`src/rtl/serial_arith_pkg.sv`:
```
// Shared definitions for the bit-serial arithmetic blocks.
package serial_arith_pkg;

    typedef enum logic [1:0] {
        IDLE  = 2'd0,
        SHIFT = 2'd1,
        DONE  = 2'd2
    } state_t;

    localparam int DEF_WIDTH = 8;

    // Bit counter width; guarded so a degenerate width still yields a 1-bit counter.
    function automatic int cnt_width(input int w);
        return (w < 2) ? 1 : $clog2(w);
    endfunction

endpackage

```
`src/rtl/full_add_cell.sv`:
```
// Single-bit full adder cell, purely combinational.
module full_add_cell (
    input  logic x,
    input  logic y,
    input  logic ci,
    output logic s,
    output logic co
);

    assign s  = x ^ y ^ ci;
    assign co = (x & y) | (ci & (x ^ y));

endmodule

```
`src/rtl/serial_add.sv`:
```
// Bit-serial ripple adder: one full-adder cell plus a carry flop, LSB first,
// producing {cout,sum} = a + b + cin after WIDTH shift cycles.
module serial_add
    import serial_arith_pkg::*;
#(
    parameter int WIDTH = DEF_WIDTH
) (
    input  logic             clk,
    input  logic             rst,
    input  logic             start,
    input  logic [WIDTH-1:0] a,
    input  logic [WIDTH-1:0] b,
    input  logic             cin,
    output logic             busy,
    output logic             done,
    output logic [WIDTH-1:0] sum,
    output logic             cout
);

    localparam int CW = cnt_width(WIDTH);

    state_t           state, state_nxt;
    logic [WIDTH-1:0] ra, rb, res;
    logic             carry;
    logic [CW-1:0]    cnt;
    logic             fa_s, fa_c;
    logic             accept;
    logic             last_bit;

    full_add_cell u_fa (
        .x  (ra[0]),
        .y  (rb[0]),
        .ci (carry),
        .s  (fa_s),
        .co (fa_c)
    );

    // DONE accepts a new start just like IDLE so back-to-back adds lose no cycle.
    assign accept   = start && ((state == IDLE) || (state == DONE));
    assign last_bit = (cnt == CW'(WIDTH - 1));

    always_ff @(posedge clk) begin
        if (rst) state <= IDLE;
        else     state <= state_nxt;
    end

    always_comb begin
        state_nxt = state;
        case (state)
            IDLE:    state_nxt = accept ? SHIFT : IDLE;
            SHIFT:   state_nxt = last_bit ? DONE : SHIFT;
            DONE:    state_nxt = accept ? SHIFT : IDLE;
            default: state_nxt = IDLE;
        endcase
    end

    always_comb begin
        busy = (state == SHIFT);
        done = (state == DONE);
        sum  = res;
        cout = carry;
    end

    // Result fills from the MSB end, so after WIDTH shifts bit 0 holds the first sum bit.
    always_ff @(posedge clk) begin
        if (rst) begin
            ra    <= '0;
            rb    <= '0;
            res   <= '0;
            carry <= 1'b0;
            cnt   <= '0;
        end else if (accept) begin
            ra    <= a;
            rb    <= b;
            carry <= cin;
            cnt   <= '0;
        end else if (state == SHIFT) begin
            ra    <= {1'b0, ra[WIDTH-1:1]};
            rb    <= {1'b0, rb[WIDTH-1:1]};
            res   <= {fa_s, res[WIDTH-1:1]};
            carry <= fa_c;
            cnt   <= cnt + CW'(1);
        end
    end

endmodule

```
`config.mk`:
```
export PLATFORM = ihp-sg13g2
export DESIGN_NAME = serial_add
export DESIGN_NICKNAME = d
export VERILOG_FILES = /design/src/rtl/serial_arith_pkg.sv /design/src/rtl/full_add_cell.sv /design/src/rtl/serial_add.sv
export SDC_FILE = /design/constraint.sdc
export NUM_CORES = 1
export LEC_CHECK = 0
export BUFFER_PORTS_ARGS = -buffer_cell sg13g2_buf_4
export CAP_MARGIN = 20
export CORE_MARGIN = 20
export CORE_UTILIZATION = 49
export DETAILED_ROUTE_END_ITERATION = 6
export GPL_ROUTABILITY_DRIVEN = 0
export PLACE_DENSITY_LB_ADDON = 0.25
export REMOVE_ABC_BUFFERS = 1
export SLEW_MARGIN = 20
export SYNTH_ARGS = -nofsm -noshare
export SYNTH_HDL_FRONTEND = slang
export SYNTH_SLANG_ARGS = --single-unit
```
`constraint.sdc`:
```
create_clock -name clk -period 0.9 [get_ports clk]
set_clock_uncertainty 0.2 [all_clocks]
set_input_delay 0.225 -clock clk [delete_from_list [all_inputs] [get_ports clk]]
set_output_delay 0.225 -clock clk [all_outputs]
set_load 0.05 [all_outputs]
```
==> results.json, run 1 <==
{
  "status": "finished with violations",
  "violations": "negative setup slack",
  "maxSlewHeadroom_pct": 93.5,
  "critPathKind": "flop to flop",
  "synth-seq-cells": 30,
  "cts-buffers-inserted": 9,
  "insertion_delay_ps": 220,
  "antenna_found_initial": 0,
  "dp_hpwl_mm": 4.29,
  "final_max_slew_viol_count": 0,
  "die_area_mm2": 0.0131,
  "cp_max_fo": 5,
  "drtIter0Drc": 140,
  "initial_utilization_pct": 51.3,
  "p_leak_nw": 106,
  "hold_viol": 0,
  "insertedDiodeCount": 0,
  "wl_metal3_mm": 2.24,
  "yosysSeqAreaShare_pct": 54.0,
  "peakVddDrop_mv": 6.72,
  "floorplan.tapcells": 0,
  "wl_metal2_mm": 3.91,
  "avgSynthCellArea_um2": 17.9,
  "fin_util_pct": 81.4,
  "cp_data_arrival_time_ps": 1060,
  "power_mw": 3.15,
  "hold_path_class": "primary input to flop",
  "p_per_area_mw_per_mm2": 729,
  "crit_slowest_cell": "dfrbpq_2",
  "wl_metal4_um": 271,
  "synth_comb_area_leader": "simple AND/OR/NAND/NOR gates",
  "critPathMaxStageDelay_ps": 190,
  "drcViolationCount": 0,
  "synth_compound_area_share_pct": 11.7,
  "htree_levels": 3,
  "grt_usage_pct": 7.14,
  "synth_cell_types": 29,
  "setup.worst_path.start_class": "flop",
  "synthCells": 152,
  "grt_pass1_wl_mm": 9.73,
  "wl_per_cell_um": 24.8,
  "antenna_left": 0,
  "syn2layout_area_growth_pct": 58.9,
  "viasPerCell": 5.67,
  "port_buffers": 30,
  "grt_overflow": 0,
  "num_io_pins": 31,
  "cp_data_required_time_ps": 800,
  "drtPass1Iterations": 4,
  "cts_sinks": 30,
  "vias": 1468,
  "tritoncts": "done",
  "clk_pin_slew_ps": 40,
  "final_cells": 259,
  "placedCellCount": 226,
  "crit_family": "buffers and inverters",
  "synthXorXnorAreaFrac_pct": 1.60,
  "cts_buffer_depth": 2,
  "ys.flop_type": "dfrbpq_1",
  "rows": 19,
  "fillers": 196,
  "worstMarginPinSlew_ps": 162,
  "muxShareOfSynthArea_pct": 2.67,
  "fin_ws_ps": -268,
  "rsz0062_at_grt": "true",
  "yosysWarnings": 1,
  "grt_pass1_vias": 1453,
  "die_y_um": 115,
  "yosys.area_share.simple_pct": 20.1,
  "critPathCaptureType": "flop",
  "core_area_mm2": 0.00531,
  "setup_violations": 41,
  "cap_violations": 0,
  "finalNetCount": 279,
  "clock-root-buffer": "buf_4",
  "cp_num_buf_inv": 5,
  "crit_chain": "nand2b_2 > buf_8 > inv_16 > buf_4 > buf_16 > buf_2 > a22oi_1 > a21oi_1",
  "routed_wl_mm": 6.42,
  "fin_crit_sh_pct": 130,
  "drive_gt1_share_pct": 40.5,
  "synth_area_mm2": 0.00272,
  "fin_crit_ps": 1170,
  "die_w_um": 115,
  "max_freq_mhz": 856,
  "drv_fanout": 0,
  "grt_max_degree": 9
}
## logic make-up (layout without fill, tap and decap cells)
group	Yosys count	count (layout)
other cells	1	30
mux	4	4
compound gates	34	34
flops	30	30
xor+xnor	3	3
buf+inv	18	96
simple gates	62	62
## sequential cells by signal, summed over array words and instances (netlist names)
| register | flops |
|---|---|
| cnt | 3 |
| cout | 1 |
| ra | 8 |
| rb | 8 |
| state | 2 |
| sum | 8 |
## cell type report
cell class | count | area [µm²] | share of cell area [%]
Sequential cell | 30 | 1490 | 34.4
Timing Repair Buffer | 78 | 1250 | 28.9
Multi-Input combinational cell | 103 | 1160 | 26.8
Tie cell | 30 | 218 | 5.04
Clock buffer | 9 | 131 | 3.02
Inverter | 7 | 68.9 | 1.59
Clock inverter | 2 | 10.9 | 0.252
## report_power, final
part	switching [mW]	internal, mW
clock network	0.335	0.372
registers	0.0364	1.90
logic	0.232	0.281
total	0.603	2.55
## final timing paths
path | cells past startpoint | from | end | slack [ps]
worst max-delay path | 8 | state[1] | ra[1] | -270
worst min-delay path | 3 | a[4] | ra[4] | 20
worst max register to register | 8 | state[1] | ra[1] | -270
worst min register to register | 2 | ra[4] | ra[4] | 110
## repair_timing
action                                  4_1_cts  5_1_grt
endpoints found under the hold margin         3        1
endpoints found under the setup margin       41       41
hold buffers                                  3        1
pin swaps                                     8       18
gates resized for setup                      37       36
setup buffers                                17        3
## cell usage in the layout (no fill, tap or decap), types with 4 or more instances in the layout
master,instances
buf_8,20
buf_1,23
nand2_1,12
o21ai_1,10
inv_1,7
nand3_1,11
buf_16,4
dlygate4sd3_1,4
dfrbpq_1,21
a22oi_1,5
nand2_2,5
nor2_1,5
tiehi,30
dfrbpq_2,9
buf_4,31
a21oi_1,12
a21oi_2,7
buf_2,5
mux2_1,4
nor2_2,5
nor3_2,13
## tightest hold or removal path, cell delays in order
cell,delay [ps]
buf_4,60
a22oi_1,60
a21oi_1,60
## per-stage QoR
step | area [µm²] | hold WS [ps] | setup TNS, ps | worst slack (ps)
after detailed placement | 3510 | 100 | -3970 | -176
after global placement | 3510 | 89.2 | -3390 | -163
final | 4320 | 22.9 | -5780 | -268
after global routing | 4320 | 12.2 | -7240 | -313
after floorplan | 2740 | 76.3 | -6310 | -306
after CTS | 4080 | 7.16 | -5810 | -241
## Yosys cell counts, types with 3 or more instances
library cell   n  area, µm²
inv_1          5       27.2
buf_2          3       27.2
a21oi_1       19        172
nand2_1       17        123
nand3_1       11       99.8
nor2_1        10       72.6
buf_8          3       70.8
o21ai_1       10       90.7
buf_4          3       43.5
nor3_1        13        118
dfrbpq_1      30       1470
a22oi_1        5       54.2
mux2_1         4       72.6
## per-layer routing
metal / vias up / part of all wire (%) / GRT usage [%]
Metal1: 737 / - / -
Metal2: 676 / 61 / 21.6
Metal5: - / 0 / 0
Metal3: 55 / 35 / 8.69
Metal4: 0 / 4.2 / 0
No activity file was read; power rests on OpenSTA's default activity.
==> inputs of run 2 (changes only) <==
--- a/config.mk
+++ b/config.mk
@@ -11,7 +11,7 @@
 export CORE_UTILIZATION = 49
 export DETAILED_ROUTE_END_ITERATION = 6
 export GPL_ROUTABILITY_DRIVEN = 0
-export PLACE_DENSITY_LB_ADDON = 0.25
+export PLACE_DENSITY = 0.76
 export REMOVE_ABC_BUFFERS = 1
 export SLEW_MARGIN = 20
 export SYNTH_ARGS = -nofsm -noshare
==> results.json, run 2 (same netlist as run 1, synthesis figures left out) <==
{
  "status": "finished with violations",
  "violations": "negative setup slack",
  "wl_metal2_mm": 3.50,
  "die_y_um": 115,
  "r2r_slack_ps": -300,
  "hold_viol": 0,
  "worstMarginPinSlew_ps": 176,
  "viasPerCell": 5.54,
  "fillers": 209,
  "final_max_slew_viol_count": 0,
  "antenna_found_initial": 0,
  "cp_data_arrival_time_ps": 770,
  "insertion_delay_ps": 220,
  "grt_overflow": 0,
  "hold_path_class": "primary input to flop",
  "tritoncts": "done",
  "cts_buffer_depth": 2,
  "comb_power_share_pct": 15.5,
  "fin_ws_ps": -299,
  "critPathCaptureType": "output pin",
  "drtPass1Iterations": 4,
  "rows": 19,
  "max_freq_mhz": 834,
  "insertedDiodeCount": 0,
  "crit_slowest_cell": "dfrbpq_1",
  "port_buffers": 30,
  "p_leak_nw": 112,
  "cap_violations": 0,
  "initial_utilization_pct": 51.3,
  "placedCellCount": 231,
  "fin_crit_ps": 1200,
  "power_mw": 3.11,
  "final_cells": 257,
  "die_area_mm2": 0.0131,
  "drtIter0Drc": 76,
  "maxSlewHeadroom_pct": 93.0,
  "cp_max_fo": 2,
  "swShare_pct": 18.5,
  "drv_fanout": 0,
  "dp_hpwl_mm": 4.24,
  "grt_max_degree": 9,
  "seqPwrFrac_pct": 62.1,
  "clk_pin_slew_ps": 40,
  "layout_common_cells": "tiehi (30), buf_4 (29), dfrbpq_1 (23)",
  "setup_violations": 41,
  "p_per_area_mw_per_mm2": 743,
  "clock_power_share_pct": 22.4,
  "netSwitchingPower_uw": 575,
  "layout_commonest_cell": "tiehi",
  "top_layer": "Metal4",
  "antenna_left": 0,
  "internal_power_mw": 2.53,
  "fin_crit_sh_pct": 133,
  "grt_usage_pct": 6.29,
  "grt_pass1_vias": 1362,
  "critPathMaxStageDelay_ps": 180,
  "htree_levels": 3,
  "cts_sinks": 30,
  "finalNetCount": 277,
  "core_area_mm2": 0.00531,
  "cts-buffers-inserted": 9,
  "wl_per_cell_um": 24.0,
  "die_w_um": 115,
  "drcViolationCount": 0,
  "crit_chain": "nand2b_2 > buf_8 > inv_16 > buf_16 > buf_16",
  "vias": 1425,
  "cp_data_required_time_ps": 470,
  "clock-root-buffer": "buf_4",
  "routed_wl_mm": 6.17,
  "peakVddDrop_mv": 4.45,
  "wl_metal3_mm": 2.25,
  "fin_tns_setup_ps": -7930,
  "setup.worst_path.start_class": "flop",
  "critPathKind": "flop to output pin",
  "floorplan.tapcells": 0,
  "grt_pass1_wl_mm": 8.60,
  "cpMostUsedCell": "buf_16",
  "rsz0062_at_grt": "true",
  "syn2layout_area_growth_pct": 53.6,
  "num_io_pins": 31,
  "wl_metal4_um": 417,
  "drive_gt1_share_pct": 36.2
}
-- run 2: changes by cell type in the layout (fill, tap and decap cells not counted), sizes merged --
| cell | previous run | this run |
|---|---|---|
| dlygate4sd3 | 4 | 1 |
| buf | 83 | 84 |
-- run 2: power by group through the flow --
| stage | Clock (mW) | Combinational, mW | Sequential (mW) |
|---|---|---|---|
| finish | 0.696 | 0.480 | 1.93 |
| global route | 0.764 | 0.511 | 1.93 |
| CTS | 0.697 | 0.391 | 1.93 |
| detailed placement | 0 | 0.349 | 1.94 |
| global placement | 0 | 0.338 | 1.94 |
| floorplan | 0 | 0.152 | 1.95 |
-- run 2: what timing repair did --
| action | CTS | global route |
|---|---|---|
| hold buffers | 1 | 0 |
| setup buffers | 10 | 5 |
| resized for setup | 26 | 34 |
| setup endpoints to repair | 41 | 41 |
| endpoints found under the hold margin | 1 | 0 |
| cloned | 0 | 0 |
| pin swaps | 0 | 9 |
-- run 2: final timing paths --
kind                                from    end  cells after the start
worst min-delay path                a[2]  ra[2]                      3
worst min register to register     rb[7]  rb[7]                      2
worst max-delay path            state[1]   busy                      5
worst max register to register  state[1]  rb[4]                      9
-- run 2: final cells by class --
type                       instances  area [µm²]  area share, %
sequential                        30        1480           35.5
timing repair buffer              76        1190           28.4
multi-input combinational        103        1080           25.9
tie                               30         218           5.21
clock buffer                       9         131           3.13
inverter                           7        68.9           1.65
clock inverter                     2        10.9          0.260
-- run 2: stage by stage --
| step | util [%] | hold WS (ps) | area, µm² | setup WS, ps |
|---|---|---|---|---|
| after floorplan | - | 76.3 | 2740 | -306 |
| after global routing | 78.7 | 2.35 | 4180 | -346 |
| after CTS | 73.6 | 6.57 | 3910 | -299 |
| final | 78.7 | 11.5 | 4180 | -299 |
| after detailed placement | 66.3 | 100 | 3520 | -178 |
| after global placement | 66.3 | 92.8 | 3520 | -126 |
-- run 2: per-layer routing --
metal	vias to the layer above	track usage (%)
Metal4	0	0
Metal5	-	0
Metal2	645	18.1
Metal3	49	8.38
Metal1	731	-
-- run 2: worst max-delay path, delay by kind of cell (launching register included) --
family,cells,cell delay [ps]
buf+inv,4,260
flops,1,180
simple gates,1,120
==> inputs of run 3 (changes only) <==
--- a/config.mk
+++ b/config.mk
@@ -6,12 +6,11 @@
 export NUM_CORES = 1
 export LEC_CHECK = 0
 export BUFFER_PORTS_ARGS = -buffer_cell sg13g2_buf_4
-export CAP_MARGIN = 20
 export CORE_MARGIN = 20
 export CORE_UTILIZATION = 49
 export DETAILED_ROUTE_END_ITERATION = 6
 export GPL_ROUTABILITY_DRIVEN = 0
-export PLACE_DENSITY = 0.76
+export PLACE_DENSITY_LB_ADDON = 0.25
 export REMOVE_ABC_BUFFERS = 1
 export SLEW_MARGIN = 20
 export SYNTH_ARGS = -nofsm -noshare
==> constraint.sdc (replaced) <==
create_clock -name clk -period 0.99 [get_ports clk]
set_clock_uncertainty 0.2 [all_clocks]
set_input_delay 0.2475 -clock clk [delete_from_list [all_inputs] [get_ports clk]]
set_output_delay 0.2475 -clock clk [all_outputs]
set_load 0.05 [all_outputs]
==> results.json, run 3 (same netlist as run 1, synthesis figures left out) <==
{
  "critPathKind": "flop to flop",
  "drive_gt1_share_pct": 37.3,
  "grt_pass1_wl_mm": 8.52,
  "grt_usage_pct": 6.21,
  "die_y_um": 115,
  "drv_fanout": 0,
  "fin_crit_ps": 1160,
  "wl_metal3_mm": 2.05,
  "wl_metal2_mm": 3.58,
  "whs_path_depth": 3,
  "wl_metal4_um": 368,
  "fin_crit_sh_pct": 117,
  "dp_hpwl_mm": 4.16,
  "drtIter0Drc": 75,
  "layout_commonest_cell": "buf_4",
  "drcViolationCount": 0,
  "place_ws_ps": -92.4,
  "critPathCaptureType": "flop",
  "grt_pass1_vias": 1326,
  "min_from": "b[7]",
  "fin_util_pct": 76.6,
  "postLayoutCellArea_mm2": 0.00406,
  "cp_data_arrival_time_ps": 1050,
  "fillers": 209,
  "dpl_cell_area_mm2": 0.00351,
  "setup.worst_path.start_class": "flop",
  "layout_common_cells": "buf_4 (31), tiehi (30), dfrbpq_1 (21)",
  "die_w_um": 115,
  "rr_endpoint": "ra[6]",
  "power_mw": 2.78,
  "reg2reg_depth": 7,
  "placedCellCount": 227,
  "vias": 1382,
  "max_freq_mhz": 862,
  "final_cells": 252,
  "violations": "negative setup slack",
  "finalNetCount": 272,
  "viasPerCell": 5.48,
  "port_buffers": 30,
  "routed_wl_mm": 6.00,
  "hold_buffers": 0,
  "hold_path_class": "primary input to flop",
  "syn2layout_area_growth_pct": 49.3,
  "fin_tns_setup_ps": -3470,
  "wl_per_cell_um": 23.8,
  "initial_utilization_pct": 51.3,
  "antenna_found_initial": 0,
  "clock-root-buffer": "buf_4",
  "cp_max_fo": 5,
  "p_leak_nw": 117,
  "status": "finished with violations",
  "cp_data_required_time_ps": 880,
  "tritoncts": "done",
  "floorplan.tapcells": 0,
  "insertion_delay_ps": 210,
  "antenna_left": 0,
  "htree_levels": 3,
  "r2r_slack_ps": -170,
  "core_area_mm2": 0.00531,
  "cts-buffers-inserted": 9,
  "die_area_mm2": 0.0131,
  "cts_buffer_depth": 2,
  "peakVddDrop_mv": 6.13,
  "setup_violations": 31,
  "fin_ws_ps": -169,
  "whs_ps": 16.1,
  "worstMarginPinSlew_ps": 130,
  "num_io_pins": 31,
  "p_per_area_mw_per_mm2": 683,
  "maxSlewHeadroom_pct": 94.8,
  "rows": 19,
  "cap_violations": 0,
  "cts_sinks": 30,
  "drtPass1Iterations": 4,
  "hold_viol": 0,
  "clk_pin_slew_ps": 40,
  "r2r-start": "state[1]",
  "insertedDiodeCount": 0,
  "grt_overflow": 0,
  "rsz0062_at_grt": "true",
  "holdPathEnd": "rb[7]",
  "final_max_slew_viol_count": 0,
  "grt_max_degree": 9
}
-- run 3: changes by cell type in the layout (fill, tap and decap cells not counted), sizes merged --
cell,previous run,this run
buf,84,80
dlygate4sd3,1,0
-- run 3: where the power goes --
group | switching (mW) | total [mW] | internal, mW
logic | 0.188 | 0.401 | 0.213
registers | 0.0287 | 1.75 | 1.72
clock network | 0.286 | 0.624 | 0.338
total | 0.503 | 2.78 | 2.27
-- run 3: area by class of cell --
type | instances | area [µm²] | share of cell area (%)
Sequential cell | 30 | 1490 | 36.6
Timing Repair Buffer | 71 | 1080 | 26.5
Multi-Input combinational cell | 103 | 1070 | 26.4
Tie cell | 30 | 218 | 5.36
Clock buffer | 9 | 131 | 3.21
Inverter | 7 | 68.9 | 1.70
Clock inverter | 2 | 10.9 | 0.268
-- run 3: how the worst max path moves through the flow --
stage	startpoint	end	slack, ps	depth (start not counted)
after floorplan	state[0]	ra[5]	-220	4
after detailed placement	start	rb[3]	-90	5
after global placement	start	rb[1]	-60	5
final	state[1]	ra[6]	-170	7
after CTS	state[1]	busy	-160	4
after global routing	state[1]	busy	-220	4
-- run 3: layer usage --
layer	GRT usage (%)	up-vias	part of all wire, %
Metal5	0	-	0
Metal4	0.339	0	6.1
Metal3	8.26	60	34
Metal2	17.5	600	60
Metal1	-	722	-
-- run 3: critical path, cell delays in order (launching register included) --
cell and delay, ps:
dfrbpq_1 180, nand2b_2 120, buf_8 100, inv_16 30, buf_2 100, buf_16 80
mux2_1 150, a21oi_1 80
-- run 3: what timing repair did --
action,4_1_cts,5_1_grt
resized for setup,35,17
endpoints found under the setup margin,34,38
setup buffers,8,9
pin swaps,5,5
hold endpoints to repair,0,0
